==> src/rtl/fifo_uart_framer.sv <==
// Frames each 32-bit FIFO word as HEADER, four data bytes (MSB first) and an
// XOR checksum, handing bytes to a UART transmitter with a busy handshake.
module fifo_uart_framer #(
  parameter logic [7:0]  HEADER      = 8'hA5,
  parameter int unsigned ACK_TIMEOUT = 255
) (
  input  logic        clk_50,
  input  logic        clr,
  input  logic        enable,
  input  logic [31:0] fifo_q,
  input  logic        fifo_empty,
  output logic        fifo_rdreq,
  input  logic        tx_busy,
  output logic [7:0]  tx_data,
  output logic        tx_wr_en,
  output logic        frame_active,
  output logic [15:0] frame_count,
  output logic        timeout_err
);

  localparam int unsigned    TW       = (ACK_TIMEOUT < 2) ? 1 : $clog2(ACK_TIMEOUT + 1);
  localparam logic [TW-1:0]  TMO_LAST = TW'(ACK_TIMEOUT - 1);

  typedef enum logic [2:0] {
    IDLE, READ, LATCH, LOAD, WAIT_BUSY, WAIT_DONE, NEXT, DONE
  } state_t;

  state_t         state_q, state_d;
  logic [31:0]    word_q, word_d;
  logic [2:0]     idx_q, idx_d;
  logic [TW-1:0]  tmo_q, tmo_d;
  logic [7:0]     txd_q, txd_d;
  logic [15:0]    frame_count_q, frame_count_d;
  logic           err_q, err_d;
  logic [7:0]     cksum;
  logic [7:0]     sel_byte;

  always_comb begin
    cksum = word_q[31:24] ^ word_q[23:16] ^ word_q[15:8] ^ word_q[7:0];
    case (idx_q)
      3'd0:    sel_byte = HEADER;
      3'd1:    sel_byte = word_q[31:24];
      3'd2:    sel_byte = word_q[23:16];
      3'd3:    sel_byte = word_q[15:8];
      3'd4:    sel_byte = word_q[7:0];
      3'd5:    sel_byte = cksum;
      default: sel_byte = 8'h00;
    endcase
  end

  always_ff @(posedge clk_50 or negedge clr) begin
    if (!clr) begin
      state_q       <= IDLE;
      word_q        <= '0;
      idx_q         <= '0;
      tmo_q         <= '0;
      txd_q         <= '0;
      frame_count_q <= '0;
      err_q         <= 1'b0;
    end else begin
      state_q       <= state_d;
      word_q        <= word_d;
      idx_q         <= idx_d;
      tmo_q         <= tmo_d;
      txd_q         <= txd_d;
      frame_count_q <= frame_count_d;
      err_q         <= err_d;
    end
  end

  always_comb begin
    state_d       = state_q;
    word_d        = word_q;
    idx_d         = idx_q;
    tmo_d         = tmo_q;
    txd_d         = txd_q;
    frame_count_d = frame_count_q;
    err_d         = err_q;
    case (state_q)
      IDLE:      if (enable && !fifo_empty && !tx_busy) state_d = READ;
      READ:      state_d = LATCH;
      LATCH: begin
        word_d  = fifo_q;
        idx_d   = '0;
        state_d = LOAD;
      end
      LOAD: begin
        txd_d   = sel_byte;
        tmo_d   = '0;
        state_d = WAIT_BUSY;
      end
      WAIT_BUSY: begin
        if (tx_busy) begin
          state_d = WAIT_DONE;
        end else begin
          tmo_d = tmo_q + 1'b1;
          // Last count reaches ACK_TIMEOUT: give up on the ack and move on.
          if (tmo_q == TMO_LAST) begin
            err_d   = 1'b1;
            state_d = NEXT;
          end
        end
      end
      WAIT_DONE: if (!tx_busy) state_d = NEXT;
      NEXT: begin
        if (idx_q == 3'd5) begin
          state_d = DONE;
        end else begin
          idx_d   = idx_q + 3'd1;
          state_d = LOAD;
        end
      end
      DONE: begin
        frame_count_d = frame_count_q + 16'd1;
        state_d       = IDLE;
      end
      default:   state_d = IDLE;
    endcase
  end

  // tx_data shows the selected byte during LOAD itself, then holds it.
  always_comb begin
    fifo_rdreq   = (state_q == READ) && !fifo_empty;
    tx_wr_en     = (state_q == LOAD);
    tx_data      = (state_q == LOAD) ? sel_byte : txd_q;
    frame_active = (state_q != IDLE);
    frame_count  = frame_count_q;
    timeout_err  = err_q;
  end

endmodule
==> config.mk <==
export PLATFORM = ihp-sg13g2
export DESIGN_NAME = fifo_uart_framer
export DESIGN_NICKNAME = d
export VERILOG_FILES = /design/src/rtl/fifo_uart_framer.sv
export SDC_FILE = /design/constraint.sdc
export NUM_CORES = 1
export LEC_CHECK = 0
export ABC_AREA = 0
export BUFFER_PORTS_ARGS = -buffer_cell sg13g2_buf_2
export CAP_MARGIN = 30
export CORE_MARGIN = 20
export CORE_UTILIZATION = 56
export DETAILED_ROUTE_END_ITERATION = 12
export PLACE_DENSITY = 0.91
export SLEW_MARGIN = 20
export SYNTH_ARGS = -nofsm -noshare
export SYNTH_HDL_FRONTEND = slang
export SYNTH_SLANG_ARGS = --single-unit
export TNS_END_PERCENT = 50
==> constraint.sdc <==
create_clock -name clk_50 -period 1.4 [get_ports clk_50]
set_input_delay 0 -clock clk_50 [delete_from_list [all_inputs] [get_ports clk_50]]
set_output_delay 0 -clock clk_50 [all_outputs]
set_load 0.005 [all_outputs]
## Yosys cells after proc, flatten, opt, wreduce, memory -nomap -nowiden

Cells that the tools add are included.

| cells by class | value |
|---|---|
| add/sub/neg operators | 3 |
| equal/unequal tests | 18 |
| mux-type cells | 12 |
| bitwise logic cells | 4 |
| reductions and logical operators | 14 |

Operator list:

| cell | number |
|---|---|
| case mux 8 bit (6 select lines) | 1 |
| case mux 3 bit (8 select lines) | 1 |
| bitwise XOR 8 bit | 3 |
| == test 3 bit (second input constant) | 6 |
| two-way mux 3 bit | 6 |
| adder 16 x 1 -> 16 bit (second input constant) | 1 |
| two-way mux 8 bit | 2 |
| case mux 8 bit (2 select lines) | 1 |
| == test 3 x 2 -> 1 bit (second input constant) | 4 |
| adder 8 x 1 -> 8 bit (second input constant) | 1 |
| == test 8 bit (second input constant) | 1 |
| != test 2 bit (second input constant) | 4 |
| == test 3 x 1 -> 1 bit (second input constant) | 2 |
| zero test 3 bit | 2 |
| case mux 3 bit (2 select lines) | 1 |
| AND reduction 3 bit | 2 |
| AND reduction 2 bit | 2 |
| nonzero test 2 bit | 2 |
| adder 3 x 1 -> 3 bit (second input constant) | 1 |
| logical AND 1 bit | 3 |
| != test 3 bit (second input constant) | 1 |
| nonzero test 3 bit | 1 |
| zero test 1 bit | 2 |
| inverter 1 bit | 1 |

| word-level totals | value |
|---|---|
| flip-flop bits (word level) | 71 |
| input bits | 37 |
| output and inout port bits | 28 |

## Depth between registers and ports, before layout

Gate-level depths: netlist of the first run.

| logic depth | value |
|---|---|
| word-level depth | 5 |
| depth in mapped cells | 6 |
| depth with buffers taken out | 4 |

## Worst setup path before layout of the first run

Ideal clock, no wire load.

| timing path | value |
|---|---|
| kind | register to register |
| from | register state_q[0] |
| to | register frame_count_q[15] (netlist: frame_count[15]) |
| arrival | 1.083 ns |
| required time | 1.278 ns |
| slack | 0.194 ns |
| stages on the path, launching flop included | 6 |
| buffers on the path | 1 |
| clock period less this slack | 1.206 ns |
| cells stage by stage | dfrbpq_1 -> buf_8 -> nand4_1 -> nor4_2 -> nand4_1 -> xnor2_1 |

| between the ends | value |
|---|---|
| cells in the longest elaborated chain, start to end | 1 |

Ends and longest elaborated chain:

| what | RTL line | RTL |
|---|---|---|
| start, declared | 28 | `state_t state_q, state_d;` |
| start signal, assigned | 61 | `state_q <= state_d;` |
| == test 3 bit | 79 | `case (state_q)` |
| end signal, assigned | 66 | `frame_count_q <= frame_count_d;` |
| end, declared | 33 | `logic [15:0] frame_count_q, frame_count_d;` |

Every way passes these cells.
A chain may end at the register's enable or synchronous reset.

## Worst setup path in the final report of the first run

| timing path | value |
|---|---|
| from | register idx_q[0] |
| to | output port tx_data[7] |

| between the ends | value |
|---|---|
| cells in the longest elaborated chain, start to end | 3 |
| elaborated cells between the ends (all ways) | 8 |
| those cells by class | eq/ne: 5; mux: 2; reduce/logical: 1 |

Ends and longest elaborated chain:

| what | RTL line | RTL |
|---|---|---|
| start, declared | 30 | `logic [2:0] idx_q, idx_d;` |
| start signal, assigned | 63 | `idx_q <= idx_d;` |
| == test 3 bit, or another cell as far along | 40 | `case (idx_q)` |
| case mux 8 bit (6 select lines) * | 40 |  |
| two-way mux 8 bit * | n/a |  |
| end, declared | 14 | `output logic [7:0] tx_data,` |

Mark *: on every way between the ends. The rest lies on a longest branch, timed or not.

==> run metrics, run 1 <==
max-fanout violation count=1; DP Wirelength=8510 um; crit-path max FO=6; drt drc=0; Req. time, crit path=1.40 ns; WL final=12700 um; TritonRoute pass-1 iters=4; IO buf count=64; Worst-path clk slew=0.03 ns; R2R depth=6; final instance area=0.00843 sq mm; Hold Path Depth=3; Primary FF master, synth=dfrbpq_1; RSZ-0062 raised after global routing=true; Fmax=759 MHz; Post-Syn Nets=364; Hold Fails Final Rpt=0; Metal4 routed wirelength=396 um; wire length on Metal3=5250 um; arrival time worst endpoint=1.32 ns; cell taking the most area after synthesis=dfrbpq_1; max_cap viols=0; DR WL/cell=25.9 um; Mapped Cells=327; initial antenna violation count=0; Setup Crit Path Kind=register to output pin; flop and latch count out of synthesis=71; first-pass GRT wire length=19200 um; startpoint types=register; fin nets=520; H-tree depth=4; Initial Util=59.0%; Die Y=147 um; share of the synthesized area in the top cell type=54.0%; worst-margin pin slew=0.281 ns; Post-synth top cells=dfrbpq_1, mux2_1, xnor2_1; gr ovfl total=0; Pleak=231 nW; final core utilization=77.1%; core area=0.0109 sq mm; sequential share of the synthesized area=54.0%; tap cells=0; Final Cycle Share=94.2%; Clock Sinks=71; Slew Limit Fails=0; status=complete, but fails checks; Clk Latency, worst-skew pair=0.34 ns; GRT Overall Usage=7.99%; via count=2888; Pwr per Cell Area=946 mW/mm^2; Vias/cell=5.89; Fillers=410; Iteration-0 DRC Markers=166; RD Place Congestion=0.519; Syn. warnings=1; cell with the most instances after synthesis=dfrbpq_1; full die area=0.0217 sq mm; IO Pins=65; Max clock buf depth=2; Rows=27; maximum vdd drop=6.07 mV; Die Wd=147 um; ratio of cells with drive above 1 in the final layout=21.6%; Layout area overhead=30.7%; top cells by area, synth=dfrbpq_1, mux2_1, xnor2_1; Placement Cell Area=0.00717 sq mm; CTS tree=built; total power=7.97 mW; Post-Syn Area per Cell=19.7 sq um; n_diodes=0; Setup crit end kind=output pin; Hold Crit Class=input pin to output pin; final number of setup-violating endpoints=0; count of cell types in the netlist=27; Slew HR=88.8%; CTS Root Cell=buf_4; largest net degree at the start of global routing=17; post-route ant nets=0; slowest library cell on the worst path=nor2b_1; sequence of cells on the critical path=nor2b_1, a21o_1, a221oi_1, a22oi_1, buf_2; number of CTS-inserted buffers=17; Critical Path Max Stage Delay=0.27 ns; skew final=0.0104 ns; number of global-route vias before repair=2922; mapped cell area=0.00645 sq mm; failing checks=max-fanout violations; WL Metal2=7030 um; Final min period=1.32 ns
final cells by class:
type | count | area (sq um) | area share [%]
flip-flops and latches | 71 | 3490 | 41.4
inverters | 17 | 92.5 | 1.10
repair buffers | 153 | 1650 | 19.6
clock inverters | 9 | 49.0 | 0.581
multi-input cells | 223 | 2750 | 32.7
clock buffers | 17 | 392 | 4.65
worst max-delay path: cells and delay by family, from the launching register on:
| family | cells | cell delay (ns) |
|---|---|---|
| flops | 1 | 0.23 |
| simple gates | 1 | 0.27 |
| compound gates | 3 | 0.36 |
| buf+inv | 1 | 0.12 |
kinds of logic after synthesis:
kind of cell | count (synthesis) | synth area share, %
muxes | 43 | 12.1
AOI/OAI and AO/OA | 45 | 7.68
and+or+nand+nor | 95 | 13.7
DFF | 71 | 54.0
buffers and inverters | 33 | 3.57
xor gates and xnor gates | 40 | 9.01
placed cells by master (no fill, tap or decap), drive strengths merged, types with 3 or more instances in the layout:
| cell type | netlist | layout |
|---|---|---|
| buf | 16 | 135 |
| dfrbpq | 71 | 71 |
| mux2 | 43 | 43 |
| dlygate4sd3 | 0 | 35 |
| xnor2 | 30 | 30 |
| inv | 17 | 26 |
| nand2 | 26 | 26 |
| nor2 | 15 | 15 |
| o21ai | 14 | 14 |
| nand3b | 13 | 13 |
| xor2 | 10 | 10 |
| a21oi | 9 | 9 |
| a221oi | 9 | 9 |
| a21o | 8 | 8 |
| nand4 | 7 | 7 |
| and2 | 7 | 7 |
| nand3 | 6 | 6 |
| nor4 | 6 | 6 |
| a22oi | 5 | 5 |
| nand2b | 5 | 5 |
| nor3 | 4 | 4 |
| nor2b | 3 | 3 |
power by group:
| part | internal (mW) | total [mW] | switching [mW] |
|---|---|---|---|
| sequential | 3.67 | 4.07 | 0.402 |
| combinational | 1.43 | 2.45 | 1.02 |
| clock | 0.881 | 1.45 | 0.566 |
worst paths after layout:
check | startpoint | to | slack (ns)
max | idx_q[0]$_DFFE_PN0P_ | tx_data[7] | 0.08
min | fifo_empty | fifo_rdreq | 0.19
max reg2reg | state_q[2]$_DFFE_PN0P_ | tmo_q[7]$_DFFE_PN0P_ | 0.09
min reg2reg | frame_count[15]$_DFFE_PN0P_ | frame_count[15]$_DFFE_PN0P_ | 0.28
max in group asynchronous | clr | frame_count[0]$_DFFE_PN0P_ | 0.64
min in group asynchronous | clr | word_q[18]$_DFFE_PN0P_ | 0.29
routing by layer:
layer | vias to the layer above | track usage [%] | part of all wire (%)
Metal5 | - | 0 | 0
Metal3 | 80 | 11.7 | 41
Metal4 | 0 | 0 | 3.1
Metal1 | 1517 | - | -
Metal2 | 1291 | 21.4 | 55
state kept, by name (all words and copies together) (netlist names):
name         flops
txd_q            8
word_q          32
tmo_q            8
idx_q            3
timeout_err      1
state_q          3
frame_count     16
what timing repair did:
action,CTS,global route
resized for setup,4,17
hold endpoints to repair,40,0
hold buffers,35,0
pin swaps,0,4
setup buffers,1,18
setup endpoints to repair,6,9
per-stage QoR:
stage          std cells  setup TNS [ns]  setup WS (ns)  hold WS (ns)
2_1_floorplan        327               0          0.194        0.0287
6_report             490               0         0.0818         0.191
3_5_place_dp         410               0          0.195         0.188
5_1_grt              490         -0.0648        -0.0287         0.165
3_3_place_gp         410               0          0.238         0.174
4_1_cts              472               0        0.00989         0.189
No activity file was read; power rests on OpenSTA's default activity.
==> inputs of run 2 (changes only) <==
- CORE_UTILIZATION: 56 -> 51
- PLACE_DENSITY: 0.91 -> 0.88
- clock period: 1.4 -> 1.1 ns (I/O delays scaled with it)
==> run metrics, run 2 (same netlist as run 1, synthesis figures left out) <==
worst-margin pin slew=0.336 ns; startpoint types=register; max-fanout violation count=1; minimum hold slack=0.215 ns; commonest cells after routing, fill and taps aside=buf_2, dfrbpq_1, buf_1; IO buf count=64; Hold Fails Final Rpt=0; most common cell after layout, fill and taps aside=buf_2; status=complete, but fails checks; Initial Util=52.6%; Placement Cell Area=0.00735 sq mm; H-tree depth=4; via count=3176; Fillers=483; Rows=29; Die Wd=152 um; fin nets=552; Global Route Metal3 Usage=10.9%; Worst-path clk slew=0.03 ns; tap cells=0; failing checks=max-fanout violations, negative setup slack; drt drc=0; WL final=13500 um; CTS Root Cell=buf_4; arrival time worst endpoint=1.30 ns; RSZ-0062 raised after global routing=true; Metal2 Use GR=21.3%; Final min period=1.30 ns; RD Place Congestion=0.548; Setup Crit Path Kind=register to output pin; Fmax=768 MHz; post-route ant nets=0; Slew HR=86.6%; CTS tree=built; Die Y=152 um; full die area=0.0232 sq mm; Slew Limit Fails=0; Buf+Inv Stages, Crit Path=3; IO Pins=65; Vias/cell=6.08; Hold Crit Class=input pin to register; final number of setup-violating endpoints=21; Critical Path Max Stage Delay=0.19 ns; crit-path max FO=5; Clk Latency, worst-skew pair=0.34 ns; GRT Overall Usage=7.76%; Pleak=296 nW; max_cap viols=0; Final Cycle Share=118%; Pwr per Cell Area=1190 mW/mm^2; total power=10.6 mW; DP Wirelength=9020 um; largest net degree at the start of global routing=17; number of global-route vias before repair=3139; Max clock buf depth=2; skew final=0.00972 ns; number of CTS-inserted buffers=17; max reg flops=32; sequence of cells on the critical path=buf_8, nand3b_1, buf_2, a21o_1, a221oi_1, a22oi_1, buf_2; Iteration-0 DRC Markers=179; first-pass GRT wire length=20500 um; final instance area=0.00886 sq mm; Req. time, crit path=1.10 ns; Layout area overhead=37.4%; slowest library cell on the worst path=dfrbpq_2; gr ovfl total=0; DR WL/cell=25.9 um; core area=0.0123 sq mm; maximum vdd drop=12.6 mV; Setup crit end kind=output pin; Metal4 GRT Util=0.177%; n_diodes=0; CP delay by family, top=buffers and inverters; GRT busiest layer=Metal2; initial antenna violation count=0; TritonRoute pass-1 iters=4; Setup WS post-layout=-0.202 ns; Biggest register=word_q; ratio of cells with drive above 1 in the final layout=25.5%; CP dominant cell by count=buf_2; Clock Sinks=71
run 2: tightest hold or removal path, cell delays in order:
cell and delay, ns:
dlygate4sd3_1 0.34, buf_2 0.07, mux2_1 0.08
run 2: metal layers:
metal,routed length (um),share of wire [%]
Metal5,24,0.18
Metal4,672,5.0
Metal3,5300,39
Metal2,7530,56
run 2: worst paths after layout:
kind | start | end | slack, ns | depth (start not counted)
max in group asynchronous | clr | tmo_q[5]$_DFFE_PN0P_ | 0.45 | 4
min in group asynchronous | clr | frame_count[1]$_DFFE_PN0P_ | 0.27 | 2
hold reg to reg | frame_count[15]$_DFFE_PN0P_ | frame_count[15]$_DFFE_PN0P_ | 0.30 | 1
setup / recovery | state_q[0]$_DFFE_PN0P_ | tx_data[5] | -0.20 | 7
setup reg to reg | state_q[0]$_DFFE_PN0P_ | frame_count[12]$_DFFE_PN0P_ | -0.10 | 6
hold / removal | fifo_q[24] | word_q[24]$_DFFE_PN0P_ | 0.21 | 3
run 2: power breakdown:
part,internal [mW],switching [mW],total (mW)
Clock,1.12,0.747,1.87
Sequential,4.67,0.459,5.13
Combinational,2.08,1.48,3.56
Total,7.87,2.69,10.6
run 2: per-stage QoR:
stage / setup TNS [ns] / instances / setup slack, ns / util, %
finish: -1.71 / 522 / -0.202 / 72.2
global route: -3.92 / 522 / -0.299 / 72.2
CTS: -1.36 / 508 / -0.185 / 70.5
detailed placement: -0.0278 / 430 / -0.0278 / 60.0
global placement: 0 / 430 / 0.0330 / 60.0
floorplan: -0.221 / 327 / -0.0599 / -
run 2: area by class of cell:
cell class	instances	area [sq um]	share of cell area [%]
flip-flops and latches	71	3490	39.4
multi-input cells	223	2830	32.0
repair buffers	185	2000	22.6
clock buffers	17	392	4.43
inverters	17	92.5	1.04
clock inverters	9	49.0	0.553
run 2: what timing repair did:
item | CTS | global route
hold endpoints to repair | 37 | 0
setup buffers | 16 | 16
gates resized for setup | 28 | 19
pin swaps | 12 | 17
hold buffers | 36 | 0
gates cloned | 0 | 0
setup endpoints to repair | 25 | 55
==> inputs of run 3 (changes only) <==
- CTS_CLUSTER_DIAMETER: default -> 50
- RECOVER_POWER: default -> 50
==> run metrics, run 3 (same netlist as run 1, synthesis figures left out) <==
full die area=0.0232 sq mm; first-pass GRT wire length=20500 um; Die Y=152 um; final number of setup-violating endpoints=21; Pleak=295 nW; GRT Overall Usage=7.76%; Layout area overhead=37.1%; RD Place Congestion=0.548; core area=0.0123 sq mm; via count=3167; ratio of cells with drive above 1 in the final layout=24.1%; status=complete, but fails checks; TritonRoute pass-1 iters=6; CP delay by family, top=buffers and inverters; n_diodes=0; Rows=29; Setup Crit Path Kind=register to output pin; Fmax=767 MHz; H-tree depth=4; fin nets=552; drt drc=0; CTS tree=built; number of global-route vias before repair=3139; post-route ant nets=0; Biggest register=word_q; Clk Latency, worst-skew pair=0.34 ns; Pwr per Cell Area=1200 mW/mm^2; RSZ-0062 raised after global routing=true; gr ovfl total=0; Worst-path clk slew=0.03 ns; Die Wd=152 um; initial antenna violation count=0; Slew HR=86.6%; Vias/cell=6.07; maximum vdd drop=12.7 mV; DR WL/cell=26.0 um; CTS Root Cell=buf_4; IO Pins=65; Initial Util=52.6%; minimum hold slack=0.215 ns; Critical Path Stages=7; sequence of cells on the critical path=buf_8, nand3b_1, buf_2, a21o_1, a221oi_1, a22oi_1, buf_2; DP Wirelength=9020 um; R2R depth=6; Req. time, crit path=1.10 ns; skew final=0.00828 ns; Hold Fails Final Rpt=0; Max clock buf depth=2; max_cap viols=0; total power=10.6 mW; Final min period=1.30 ns; Cells after DPL=430; Placement Cell Area=0.00735 sq mm; Final Cycle Share=118%; Setup crit end kind=output pin; largest net degree at the start of global routing=17; dpl ws=-0.0278 ns; Fillers=488; worst-margin pin slew=0.336 ns; max-fanout violation count=1; number of CTS-inserted buffers=17; final core utilization=72.1%; most common cell after layout, fill and taps aside=buf_2; WL final=13600 um; tap cells=0; arrival time worst endpoint=1.30 ns; Hold Path Depth=3; Hold Crit Class=input pin to register; final instance area=0.00884 sq mm; Iteration-0 DRC Markers=198; Buf+Inv Stages, Crit Path=3; failing checks=max-fanout violations, negative setup slack; Setup TNS=-1.74 ns; startpoint types=register; Clock Sinks=71; non-filler cells, final=522; slowest library cell on the worst path=dfrbpq_2; IO buf count=64; CP dominant cell by count=buf_2; crit-path max FO=5; commonest cells after routing, fill and taps aside=buf_2, dfrbpq_1, buf_1; max reg flops=32; Slew Limit Fails=0; Setup WS post-layout=-0.203 ns; Critical Path Max Stage Delay=0.19 ns
==> run 3: worst register-to-register path, stage delays in order (launching register included) <==
cell      delay [ns]
dfrbpq_2        0.19
buf_1           0.13
nand4_1         0.18
nor4_2          0.15
buf_2           0.14
nand4_1         0.13
xnor2_1         0.14
==> run 3: path summary, 6_finish.rpt <==
path,from,to,slack (ns)
setup / recovery,state_q[0]$_DFFE_PN0P_,tx_data[5],-0.20
hold / removal,fifo_q[24],word_q[24]$_DFFE_PN0P_,0.21
setup reg to reg,state_q[0]$_DFFE_PN0P_,frame_count[12]$_DFFE_PN0P_,-0.09
hold reg to reg,frame_count[15]$_DFFE_PN0P_,frame_count[15]$_DFFE_PN0P_,0.29
max in group asynchronous,clr,word_q[17]$_DFFE_PN0P_,0.21
min in group asynchronous,clr,frame_count[1]$_DFFE_PN0P_,0.33
==> run 3: per-layer routing <==
metal   global-route usage [%]  up-vias  routed length [um]
Metal1                       -     1585                   -
Metal2                    21.3     1467                7690
Metal3                    10.9      115                5340
Metal4                   0.177        0                 535
Metal5                       0        -                   0
==> run 3: cell type report <==
class	count	area [sq um]	area share [%]
clock buffer	17	392	4.43
timing repair buffer	185	1980	22.5
multi-input combinational	223	2830	32.0
inverter	17	92.5	1.05
clock inverter	9	49.0	0.554
sequential	71	3490	39.5
==> run 3: power by group <==
| group | switching, mW | internal [mW] |
|---|---|---|
| Clock | 0.744 | 1.12 |
| Sequential | 0.459 | 4.67 |
| Combinational | 1.50 | 2.07 |
==> run 3: timing repair <==
item,CTS,global route
resized for setup,28,19
hold buffers,36,0
pin swaps,12,17
endpoints found under the hold margin,37,0
endpoints found under the setup margin,25,55
setup buffers,16,16
